[config.mk]
export PLATFORM = ihp-sg13g2
export DESIGN_NAME = demux_1_2_buf_flat
export DESIGN_NICKNAME = d
export VERILOG_FILES = /design/src/rtl/demux_1_2_buf_if.sv /design/src/rtl/demux_1_2_buf.sv /design/src/flat_wrapper.sv
export SDC_FILE = /design/constraint.sdc
export NUM_CORES = 1
export LEC_CHECK = 0
export BUFFER_PORTS_ARGS = -buffer_cell sg13g2_buf_2
export CORE_ASPECT_RATIO = 0.8
export CORE_UTILIZATION = 51
export DETAILED_ROUTE_END_ITERATION = 10
export GPL_TIMING_DRIVEN = 0
export PLACE_DENSITY = 0.78
export SYNTH_ARGS = -nofsm -noshare
export SYNTH_HDL_FRONTEND = slang
export SYNTH_SLANG_ARGS = --single-unit
export TNS_END_PERCENT = 50
[constraint.sdc]
create_clock -name clk -period 1.1 [get_ports clk]
set_input_delay 0.165 -clock clk [delete_from_list [all_inputs] [get_ports clk]]
set_output_delay 0.165 -clock clk [all_outputs]
set_load 0.01 [all_outputs]
[src/rtl/demux_1_2_buf_if.sv]
// Handshake bundle for demux_1_2_buf: one valid/ready source, two valid/ready sinks
// and the per-sink accepted-word counters.
interface demux_1_2_buf_if #(
  parameter int unsigned WIDTH = 24,
  parameter int unsigned CNTW  = 8
);
  logic             enb;
  logic [0:WIDTH-1] a;
  logic             sel;
  logic             a_valid;
  logic             a_ready;
  logic [0:WIDTH-1] y0;
  logic             y0_valid;
  logic             y0_ready;
  logic [0:WIDTH-1] y1;
  logic             y1_valid;
  logic             y1_ready;
  logic [CNTW-1:0]  cnt0;
  logic [CNTW-1:0]  cnt1;

  modport master (
    output enb, a, sel, a_valid, y0_ready, y1_ready,
    input  a_ready, y0, y0_valid, y1, y1_valid, cnt0, cnt1
  );

  modport slave (
    input  enb, a, sel, a_valid, y0_ready, y1_ready,
    output a_ready, y0, y0_valid, y1, y1_valid, cnt0, cnt1
  );
endinterface

[src/rtl/demux_1_2_buf.sv]
// Registered 1-to-2 demultiplexer: each accepted word is queued in the FIFO of the
// sink chosen by sel; the two FIFOs drain independently.
module demux_1_2_buf #(
  parameter int unsigned WIDTH = 24,
  parameter int unsigned DEPTH = 2,
  parameter int unsigned CNTW  = 8
) (
  input logic            clk,
  input logic            rst,
  demux_1_2_buf_if.slave bus
);
  localparam int unsigned AW = $clog2(DEPTH);

  logic [0:WIDTH-1] r_mem [2][DEPTH];
  logic [AW:0]      r_wp  [2];
  logic [AW:0]      r_rp  [2];
  logic [CNTW-1:0]  r_cnt [2];

  logic [1:0] w_full;
  logic [1:0] w_empty;
  logic [1:0] w_push;
  logic [1:0] w_pop;
  logic [1:0] w_dst;
  logic       w_ready;

  // Pointers carry an extra wrap bit so DEPTH+1 occupancy states are distinguishable.
  always_comb begin
    w_full  = '0;
    w_empty = '0;
    for (int unsigned i = 0; i < 2; i++) begin
      w_empty[i] = (r_wp[i] == r_rp[i]);
      w_full[i]  = (r_wp[i][AW] != r_rp[i][AW]) &&
                   (r_wp[i][AW-1:0] == r_rp[i][AW-1:0]);
    end
    w_dst   = {bus.sel, ~bus.sel};
    w_ready = bus.enb & ~rst & ~w_full[bus.sel];
    w_push  = {2{bus.a_valid & w_ready}} & w_dst;
    w_pop   = {bus.y1_ready, bus.y0_ready} & ~w_empty;
  end

  always_ff @(posedge clk) begin
    if (rst) begin
      for (int unsigned i = 0; i < 2; i++) begin
        r_wp[i]  <= '0;
        r_rp[i]  <= '0;
        r_cnt[i] <= '0;
      end
    end else begin
      for (int unsigned i = 0; i < 2; i++) begin
        if (w_push[i]) begin
          r_wp[i]  <= r_wp[i] + {{AW{1'b0}}, 1'b1};
          r_cnt[i] <= r_cnt[i] + {{(CNTW-1){1'b0}}, 1'b1};
        end
        if (w_pop[i]) begin
          r_rp[i] <= r_rp[i] + {{AW{1'b0}}, 1'b1};
        end
      end
    end
  end

  // Storage needs no reset: heads are masked to zero while a FIFO is empty.
  always_ff @(posedge clk) begin
    for (int unsigned i = 0; i < 2; i++) begin
      if (w_push[i]) begin
        r_mem[i][r_wp[i][AW-1:0]] <= bus.a;
      end
    end
  end

  always_comb begin
    bus.a_ready  = w_ready;
    bus.y0_valid = ~w_empty[0];
    bus.y1_valid = ~w_empty[1];
    bus.y0       = w_empty[0] ? '0 : r_mem[0][r_rp[0][AW-1:0]];
    bus.y1       = w_empty[1] ? '0 : r_mem[1][r_rp[1][AW-1:0]];
    bus.cnt0     = r_cnt[0];
    bus.cnt1     = r_cnt[1];
  end
endmodule

[src/flat_wrapper.sv]
// flat-port wrapper written by rule: the top's interface ports become plain ports
module demux_1_2_buf_flat 
#(
  parameter int unsigned WIDTH = 24,
  parameter int unsigned DEPTH = 2,
  parameter int unsigned CNTW  = 8
)
  (clk, rst, bus_enb, bus_a, bus_sel, bus_a_valid, bus_y0_ready, bus_y1_ready, bus_a_ready, bus_y0, bus_y0_valid, bus_y1, bus_y1_valid, bus_cnt0, bus_cnt1);
  demux_1_2_buf_if #(.WIDTH(WIDTH), .CNTW(CNTW)) bus_i ();
  input logic clk;
  input logic rst;
  input wire logic [$bits(bus_i.enb)-1:0] bus_enb;
  input wire logic [$bits(bus_i.a)-1:0] bus_a;
  input wire logic [$bits(bus_i.sel)-1:0] bus_sel;
  input wire logic [$bits(bus_i.a_valid)-1:0] bus_a_valid;
  input wire logic [$bits(bus_i.y0_ready)-1:0] bus_y0_ready;
  input wire logic [$bits(bus_i.y1_ready)-1:0] bus_y1_ready;
  output wire logic [$bits(bus_i.a_ready)-1:0] bus_a_ready;
  output wire logic [$bits(bus_i.y0)-1:0] bus_y0;
  output wire logic [$bits(bus_i.y0_valid)-1:0] bus_y0_valid;
  output wire logic [$bits(bus_i.y1)-1:0] bus_y1;
  output wire logic [$bits(bus_i.y1_valid)-1:0] bus_y1_valid;
  output wire logic [$bits(bus_i.cnt0)-1:0] bus_cnt0;
  output wire logic [$bits(bus_i.cnt1)-1:0] bus_cnt1;
  assign bus_i.enb = bus_enb;
  assign bus_i.a = bus_a;
  assign bus_i.sel = bus_sel;
  assign bus_i.a_valid = bus_a_valid;
  assign bus_i.y0_ready = bus_y0_ready;
  assign bus_i.y1_ready = bus_y1_ready;
  assign bus_a_ready = bus_i.a_ready;
  assign bus_y0 = bus_i.y0;
  assign bus_y0_valid = bus_i.y0_valid;
  assign bus_y1 = bus_i.y1;
  assign bus_y1_valid = bus_i.y1_valid;
  assign bus_cnt0 = bus_i.cnt0;
  assign bus_cnt1 = bus_i.cnt1;
  demux_1_2_buf #(.WIDTH(WIDTH), .DEPTH(DEPTH), .CNTW(CNTW)) u_core (.clk(clk), .rst(rst), .bus(bus_i));
endmodule
==> reports/qor.json, run 1 <==
{
  "status": "finished with violations",
  "failing_checks": "max-fanout violations, negative setup slack",
  "power.ir.vdd_worst_uv": 14300,
  "tap-cell-count": 0,
  "yosysUniqueCellTypes": 33,
  "ys_top_cells_by_area": "sg13g2_dfrbpq_1 55%, sg13g2_mux2_1 16%, sg13g2_a21oi_1 5.3%",
  "finish.cell_count_without_fillers": 896,
  "power.leakage_nw": 424.8,
  "initial_core_util": 0.5312,
  "netlist.area_leader.share": 0.5501,
  "totalPowerFinal_mw": 15.76,
  "drc_errors": 0,
  "worstSkewPairLatency_ps": 370,
  "min_period_over_period": 1.336,
  "rsz0062_at_grt": "yes",
  "yosys_warnings": 1,
  "hold_viol": 0,
  "maximum_number_of_pins_on_one_net_before_global_route_repair": 17,
  "ys_seq_area_frac": 0.5501,
  "global_route.usage.total": 0.1068,
  "place.gp.congestion": 0.4951,
  "multi_input_area_um2": 4471,
  "worstHoldPathType": "in -> reg",
  "ff2ff_path_depth": 9,
  "achievable-frequency_mhz": 680.5,
  "cpMaxStageDelayCell": "sg13g2_dfrbpq_2",
  "power_density_nw_per_um2": 953.5,
  "setup-violations-final": 168,
  "final_design_area_no_fill_um2": 16530,
  "wl_per_cell_um": 32.37,
  "regArea_um2": 5891,
  "coreArea_um2": 20120,
  "route.antenna.remaining_nets": 0,
  "tritoncts.num_buffers": 49,
  "cp-startpoint": "u_core.r_rp[0][2]",
  "reg2reg_setup_slack_ps": -300,
  "placedInstanceArea_um2": 12610,
  "placement.io_buffers": 96,
  "slew-limit-headroom": 0.9139,
  "syn_area_um2": 10690,
  "first_global_vias": 5070,
  "synthDominantAreaCellType": "sg13g2_dfrbpq_1",
  "antenna_found_initial": 0,
  "worst_path_required_ps": 940,
  "max-clock-path-buffers": 3,
  "cts_root_buf": "sg13g2_buf_8",
  "worstSetupEndpointType": "output pin",
  "numClockSinks": 120,
  "cts.clk_slew.worst_paths_ps": 30,
  "grt_first_pass_wirelength_mm": 38.30,
  "final_max_slew_viol_count": 0,
  "detailed_place_hpwl_mm": 16.00,
  "drt_pre_antenna_iters": 4,
  "pin_count": 98,
  "htree_num_levels": 5,
  "holdCritStartpoint": "bus_a[4]",
  "fin_worst_hold_slack_ps": 19.08,
  "layout-drive-gt1-share": 0.3527,
  "cp-start-kind": "flop",
  "net_total_in_the_final_layout": 921,
  "whs_path_depth": 2,
  "worst_slew_pin_slew_ps": 215.9,
  "critPathMaxFanout": 8,
  "number_of_synthesized_register_bits": 120,
  "layout_fillers": 599,
  "critical_path_arrival_ps": 1300,
  "fanout_violations": 1,
  "post_synth_inst_count": 531,
  "layout-area-overhead-vs-synth_pct": 54.64,
  "pre_cts_ws_ps": -625.6,
  "crit_chain": "xor2_1 -> nor2_2 -> buf_8 -> buf_16 -> nor2_2 -> buf_2",
  "fin_skew_ps": 5.359,
  "floorplan.die.width_um": 196.8,
  "routed_wirelength_mm": 29.00,
  "regToRegStartpoint": "u_core.r_rp[0][2]",
  "timing.final.crit_period_ps": 1469,
  "critPathMaxStageDelay_ps": 230,
  "num_vias": 5337,
  "globalRoute.totalOverflow": 0,
  "cts_tree": "built",
  "final_core_util": 0.8214,
  "detail_route.vias_per_cell": 5.956,
  "timing.setup.tns_ps": -32720,
  "postSynthAreaPerCell_um2": 20.13,
  "design.die.area_um2": 32380,
  "drt-initial-drc-count": 366,
  "drv.max_cap_violation_count": 0,
  "die_y_extent_um": 164.5,
  "std_cell_rows": 33,
  "dominant_register_cell_in_the_synthesized_netlist": "sg13g2_dfrbpq_1",
  "timing.critical_path.mode_cell": "sg13g2_nor2_2",
  "crit_type": "reg -> out",
  "postLayoutSetupSlackWorst_ps": -369.4,
  "number_of_placed_instances_with_taps_included": 772,
  "num_antenna_cells": 0
}
[what timing repair did]
action,4_1_cts,5_1_grt
pin swaps,20,35
setup buffers,29,29
hold buffers,3,11
hold endpoints to repair,7,24
setup endpoints to repair,162,169
gates resized for setup,194,58
[sequential cells by signal, summed over array words and instances, names as in the netlist]
name	flops
u_core.r_wp	4
u_core.r_cnt	16
u_core.r_rp	4
u_core.r_mem	96
[power by group]
part / switching [mW] / internal [mW]
Sequential: 0.306 / 6.79
Combinational: 1.10 / 1.39
Clock: 1.84 / 4.33
Total: 3.25 / 12.5
[layout make-up]
cell class	instances	share of cell area
buffer	33	0.05709
timing repair buffer	192	0.1634
multi-input combinational	360	0.2705
tie	120	0.05270
clock inverter	8	0.002635
inverter	14	0.006148
clock buffer	49	0.09102
sequential	120	0.3565
[Yosys cell counts, types with 5 or more instances]
cell / number
sg13g2_a21oi_1: 62
sg13g2_a22oi_1: 9
sg13g2_and2_1: 27
sg13g2_buf_1: 16
sg13g2_buf_16: 6
sg13g2_buf_2: 5
sg13g2_buf_4: 6
sg13g2_dfrbpq_1: 120
sg13g2_inv_1: 14
sg13g2_mux2_1: 96
sg13g2_nand2_1: 20
sg13g2_nand2b_1: 6
sg13g2_nand3_1: 6
sg13g2_nor2_1: 57
sg13g2_nor2b_1: 31
sg13g2_o21ai_1: 14
sg13g2_xor2_1: 8
[path summary, 6_finish.rpt]
| check | endpoint |
|---|---|
| worst max-delay path | bus_y1[6] |
| worst min-delay path | u_core.r_mem[0][76] |
| worst max register to register | u_core.r_cnt[0][15] |
| worst min register to register | u_core.r_mem[0][57] |
[worst max-delay path, delay by kind of cell (launching register included)]
kind | cells | cell delay, ps
flops | 1 | 230
xor+xnor | 1 | 190
buf+inv | 3 | 300
simple gates | 2 | 220
[cells in the final DEF (no fill, tap or decap), drive strengths merged]
| master | n |
|---|---|
| and2 | 27 |
| o21ai | 14 |
| nand2b | 7 |
| nand3b | 2 |
| dlygate4sd3 | 14 |
| inv | 22 |
| or2 | 2 |
| nand2 | 21 |
| a22oi | 9 |
| buf | 260 |
| xnor2 | 3 |
| nor2b | 31 |
| nor4 | 1 |
| dfrbpq | 120 |
| nand4 | 4 |
| and3 | 2 |
| mux2 | 96 |
| xor2 | 8 |
| and4 | 1 |
| nor2 | 59 |
| nand3 | 6 |
| nor3 | 3 |
| a21oi | 64 |
| tiehi | 120 |
[metal layers]
layer	GRT usage	vias up	routed length (µm)
Metal5	0	-	0
Metal4	0.002263	0	1597
Metal3	0.1600	253	11590
Metal2	0.2808	2576	15820
Metal1	-	2508	-
[logic make-up (layout without fill, tap and decap cells)]
kind of cell,Yosys count,after routing,synth area share
AOI/OAI and AO/OA,87,87,0.07637
muxes,96,96,0.1630
other,1,120,0.0006791
xor gates and xnor gates,11,11,0.01494
DFF,120,120,0.5501
buffers and inverters,50,296,0.06248
and+or+nand+nor,166,166,0.1324
Power figures use the tool's default switching activity.
==> run 2, diff against run 1 <==
Settings changed: HOLD_SLACK_MARGIN set to 0.1, SLEW_MARGIN set to 20.
==> reports/qor.json, run 2 (synthesis results as in run 1) <==
{
  "placement.io_buffers": 96,
  "routed_wirelength_mm": 28.90,
  "timing.critical_path.mode_cell": "sg13g2_nor2_2",
  "worstSetupPathDepth": 6,
  "rsz0062_at_grt": "yes",
  "fin_skew_ps": 11.14,
  "worstSetupEndpointType": "output pin",
  "maximum_number_of_pins_on_one_net_before_global_route_repair": 17,
  "regToRegStartpoint": "u_core.r_rp[0][2]",
  "status": "finished with violations",
  "setup-violations-final": 165,
  "num_antenna_cells": 0,
  "htree_num_levels": 5,
  "detailed_place_hpwl_mm": 16.00,
  "min_period_over_period": 1.326,
  "pre_cts_ws_ps": -625.6,
  "drt-initial-drc-count": 298,
  "cpMaxStageDelayCell": "sg13g2_dfrbpq_2",
  "hold_viol": 0,
  "timing.final.crit_period_ps": 1458,
  "grt_first_pass_wirelength_mm": 38.87,
  "failing_checks": "max-fanout violations, negative setup slack",
  "floorplan.die.width_um": 196.8,
  "detail_route.vias_per_cell": 5.948,
  "drv.max_cap_violation_count": 0,
  "layout_fillers": 590,
  "worstSkewPairLatency_ps": 370,
  "layout-area-overhead-vs-synth_pct": 54.58,
  "holdCritStartpoint": "rst",
  "place.gp.congestion": 0.4951,
  "globalRoute.totalOverflow": 0,
  "achievable-frequency_mhz": 685.8,
  "power_density_nw_per_um2": 954.9,
  "global_route.usage.total": 0.1081,
  "layout_common_cells": "120 x sg13g2_tiehi, 113 x sg13g2_dfrbpq_1, 103 x sg13g2_buf_2",
  "die_y_extent_um": 164.5,
  "fin_worst_hold_slack_ps": 161.7,
  "worst_path_dominant_cell_family": "buffers and inverters",
  "fanout_violations": 1,
  "min_delay_worst_endpoint": "u_core.r_rp[0][0]",
  "largest_register_ff_count": 96,
  "critical_path.n_buffers_inverters": 3,
  "std_cell_rows": 33,
  "final_max_slew_viol_count": 0,
  "antenna_found_initial": 0,
  "route.metal4.wl_mm": 2.009,
  "route.antenna.remaining_nets": 0,
  "worst_slew_pin_slew_ps": 254.6,
  "num_vias": 5312,
  "power.leakage_nw": 428.1,
  "whs_path_depth": 3,
  "tap-cell-count": 0,
  "worst_path_required_ps": 940,
  "sum_of_metal3_wire_segment_lengths_after_detailed_routing_mm": 11.57,
  "crit_type": "reg -> out",
  "design.die.area_um2": 32380,
  "critical_path_arrival_ps": 1290,
  "initial_core_util": 0.5312,
  "cts_root_buf": "sg13g2_buf_8",
  "net_total_in_the_final_layout": 918,
  "critPathMaxFanout": 8,
  "max-clock-path-buffers": 3,
  "cts.clk_slew.worst_paths_ps": 30,
  "numClockSinks": 120,
  "layout-drive-gt1-share": 0.3572,
  "cts_tree": "built",
  "wl_per_cell_um": 32.37,
  "tritoncts.num_buffers": 49,
  "postLayoutSetupSlackWorst_ps": -358.2,
  "drt_pre_antenna_iters": 4,
  "drt-metal2-wl_mm": 15.32,
  "worstHoldPathType": "in -> reg",
  "drc_errors": 0,
  "mostFrequentLayoutCell": "sg13g2_tiehi",
  "power.ir.vdd_worst_uv": 12230,
  "cp-start-kind": "flop",
  "ff2ff_path_depth": 10,
  "slew-limit-headroom": 0.8985,
  "coreArea_um2": 20120,
  "critPathMaxStageDelay_ps": 230,
  "reg2reg_setup_slack_ps": -340,
  "reg2reg_to": "u_core.r_mem[0][76]",
  "pin_count": 98,
  "crit_chain": "xor2_1 -> nor2_2 -> buf_8 -> buf_16 -> nor2_2 -> buf_2",
  "first_global_vias": 5235
}
==> run 2: per-layer routing <==
metal | track usage | vias to the layer above | share of wire
Metal1 | - | 2505 | -
Metal3 | 0.1613 | 276 | 0.40
Metal5 | 0 | - | 0
Metal4 | 0.001697 | 0 | 0.070
Metal2 | 0.2856 | 2531 | 0.53
==> run 2: worst max-delay path by stage <==
stage                                  from                   to  slack (ps)
after floorplan                         rst  u_core.r_mem[0][51]         -70
final                     u_core.r_rp[0][2]            bus_y1[6]        -360
after global routing      u_core.r_rp[0][2]            bus_y1[6]        -430
after CTS                 u_core.r_rp[0][2]           bus_y1[16]        -290
after detailed placement                rst  u_core.r_mem[0][77]        -630
after global placement    u_core.r_wp[0][1]            bus_y0[3]        -250
==> run 2: per-stage QoR <==
| stage | cell area [µm²] | TNS, ps | power (mW) | instances | util |
|---|---|---|---|---|---|
| floorplan | 11550 | -2617 | 7.958 | 650 | - |
| global placement | 12420 | -23470 | 8.442 | 746 | 0.6174 |
| detailed placement | 12610 | -64200 | 8.562 | 772 | 0.6268 |
| CTS | 16080 | -22340 | 15.28 | 881 | 0.7992 |
| global route | 16520 | -43190 | 16.24 | 893 | 0.8212 |
| finish | 16520 | -34070 | 15.78 | 893 | 0.8212 |
==> run 2: final cells by class <==
type	count	area, µm²	area share
plain buffers	33	945.3	0.05722
inverters	14	103.4	0.006260
tie cells	120	870.9	0.05272
repair buffers	189	2654	0.1607
multi-input cells	360	4507	0.2728
clock inverters	8	43.55	0.002636
flip-flops and latches	120	5891	0.3566
clock buffers	49	1504	0.09105
==> run 2: worst register-to-register path: cells and delay by family, from the launching register on <==
family | cells | stage delay, ps
simple gates | 3 | 320
mux | 1 | 190
flops | 1 | 230
xor+xnor | 1 | 90
buf+inv | 5 | 500
==> run 2: where the power goes <==
part / internal (mW) / total (mW) / switching [mW]
clock: 4.33 / 6.15 / 1.82
combinational: 1.43 / 2.54 / 1.10
sequential: 6.79 / 7.09 / 0.299
==> run 2: what timing repair did <==
item                                   4_1_cts  5_1_grt
pin swaps                                   20       49
endpoints found under the hold margin      100        0
setup endpoints to repair                  162      168
hold buffers                                27        0
setup buffers                               29       14
gates resized for setup                    194       54
==> run 3, diff against run 2 <==
Settings changed: RECOVER_POWER set to 25.
==> reports/qor.json, run 3 (synthesis results as in run 1) <==
{
  "status": "finished with violations",
  "failing_checks": "max-fanout violations, negative setup slack",
  "worst_path_required_ps": 940,
  "whs_path_depth": 3,
  "first_global_vias": 5235,
  "final_design_area_no_fill_um2": 16510,
  "num_antenna_cells": 0,
  "layout-drive-gt1-share": 0.3527,
  "layout_common_cells": "120 x sg13g2_tiehi, 113 x sg13g2_dfrbpq_1, 99 x sg13g2_buf_2",
  "tritoncts.num_buffers": 49,
  "ff2ff_path_depth": 10,
  "fanout_violations": 1,
  "hold_viol": 0,
  "crit_type": "reg -> out",
  "wl_per_cell_um": 32.43,
  "route.antenna.remaining_nets": 0,
  "multi_input_area_um2": 4507,
  "slew-limit-headroom": 0.9029,
  "cts_tree": "built",
  "drt_pre_antenna_iters": 4,
  "pin_count": 98,
  "layout_fillers": 590,
  "holdCritStartpoint": "rst",
  "setup-violations-final": 165,
  "detail_route.vias_per_cell": 5.944,
  "min_delay_worst_endpoint": "u_core.r_rp[0][0]",
  "min_period_over_period": 1.332,
  "routed_wirelength_mm": 28.96,
  "reg2reg_setup_slack_ps": -350,
  "initial_core_util": 0.5312,
  "globalRoute.totalOverflow": 0,
  "rsz0062_at_grt": "yes",
  "net_total_in_the_final_layout": 918,
  "die_y_extent_um": 164.5,
  "cp-start-kind": "flop",
  "postLayoutSetupSlackWorst_ps": -365.3,
  "timing.setup.tns_ps": -34120,
  "fin_skew_ps": 11.44,
  "regToRegStartpoint": "u_core.r_rp[0][2]",
  "critical_path_arrival_ps": 1300,
  "final_core_util": 0.8208,
  "detailed_place_hpwl_mm": 16.00,
  "placedInstanceArea_um2": 12610,
  "std_cell_rows": 33,
  "drv.max_cap_violation_count": 0,
  "worstSetupEndpointType": "output pin",
  "mostFrequentLayoutCell": "sg13g2_tiehi",
  "cts.clk_slew.worst_paths_ps": 30,
  "global_route.usage.total": 0.1081,
  "worst_slew_pin_slew_ps": 243.6,
  "cts_root_buf": "sg13g2_buf_8",
  "critPathMaxFanout": 8,
  "htree_num_levels": 5,
  "power.leakage_nw": 428.6,
  "max-clock-path-buffers": 3,
  "coreArea_um2": 20120,
  "worstSkewPairLatency_ps": 370,
  "timing.final.crit_period_ps": 1465,
  "power_density_nw_per_um2": 956.0,
  "num_vias": 5308,
  "worstHoldPathType": "in -> reg",
  "maximum_number_of_pins_on_one_net_before_global_route_repair": 17,
  "floorplan.die.width_um": 196.8,
  "largest_register_ff_count": 96,
  "placement.io_buffers": 96,
  "achievable-frequency_mhz": 682.4,
  "numClockSinks": 120,
  "antenna_found_initial": 0,
  "regArea_um2": 5891,
  "power.ir.vdd_worst_uv": 12230,
  "tap-cell-count": 0,
  "drt-initial-drc-count": 334,
  "reg2reg_to": "u_core.r_mem[0][76]",
  "pre_cts_ws_ps": -625.6,
  "drc_errors": 0,
  "design.die.area_um2": 32380,
  "place.gp.congestion": 0.4951,
  "layout-area-overhead-vs-synth_pct": 54.52,
  "final_max_slew_viol_count": 0,
  "totalPowerFinal_mw": 15.79,
  "grt_first_pass_wirelength_mm": 38.87
}
==> run 3: cell count changes in the layout (fill, tap and decap cells not counted) <==
| cell | previous run | this run |
|---|---|---|
| sg13g2_buf_1 | 28 | 32 |
| sg13g2_buf_2 | 103 | 99 |
==> run 3: layout make-up <==
type / instances / share of cell area
flip-flops and latches: 120 / 0.3568
multi-input cells: 360 / 0.2729
repair buffers: 189 / 0.1603
clock buffers: 49 / 0.09109
plain buffers: 33 / 0.05725
tie cells: 120 / 0.05274
inverters: 14 / 0.006263
clock inverters: 8 / 0.002637
==> run 3: through the flow <==
stage / hold WS, ps / std cells
2_1_floorplan: 282.3 / 650
3_3_place_gp: 289.4 / 746
3_5_place_dp: 281.8 / 772
4_1_cts: 109.1 / 881
5_1_grt: 153.1 / 893
6_report: 154.2 / 893
==> run 3: power breakdown <==
group | internal (mW) | switching, mW | total (mW)
clock | 4.33 | 1.83 | 6.15
sequential | 6.79 | 0.301 | 7.09
combinational | 1.43 | 1.11 | 2.54
==> run 3: how the worst max path moves through the flow <==
stage                      startpoint                   to  slack (ps)
floorplan                         rst  u_core.r_mem[0][51]         -70
global placement    u_core.r_wp[0][1]            bus_y0[3]        -250
detailed placement                rst  u_core.r_mem[0][77]        -630
CTS                 u_core.r_rp[0][2]           bus_y1[16]        -290
global route        u_core.r_rp[0][2]            bus_y1[6]        -430
finish              u_core.r_rp[0][2]            bus_y1[6]        -370
==> run 3: metal layers <==
metal	vias up	routed length, µm	part of all wire	GRT usage
Metal1	2503	-	-	-
Metal2	2534	15610	0.54	0.2856
Metal3	271	11560	0.40	0.1613
Metal4	0	1782	0.062	0.001697
Metal5	-	0	0	0
==> run 3: worst max-delay path, stage by stage (launching register included) <==
cell             delay, ps
sg13g2_dfrbpq_2        230
sg13g2_xor2_1          190
sg13g2_nor2_2          140
sg13g2_buf_8           120
sg13g2_buf_16           80
sg13g2_nor2_2           80
sg13g2_buf_2           100
==> run 3: timing repair <==
action / 4_1_cts / 5_1_grt
gates resized for setup: 194 / 54
hold buffers: 27 / 0
setup buffers: 29 / 14
endpoints found under the setup margin: 162 / 168
pin swaps: 20 / 49
endpoints found under the hold margin: 100 / 0
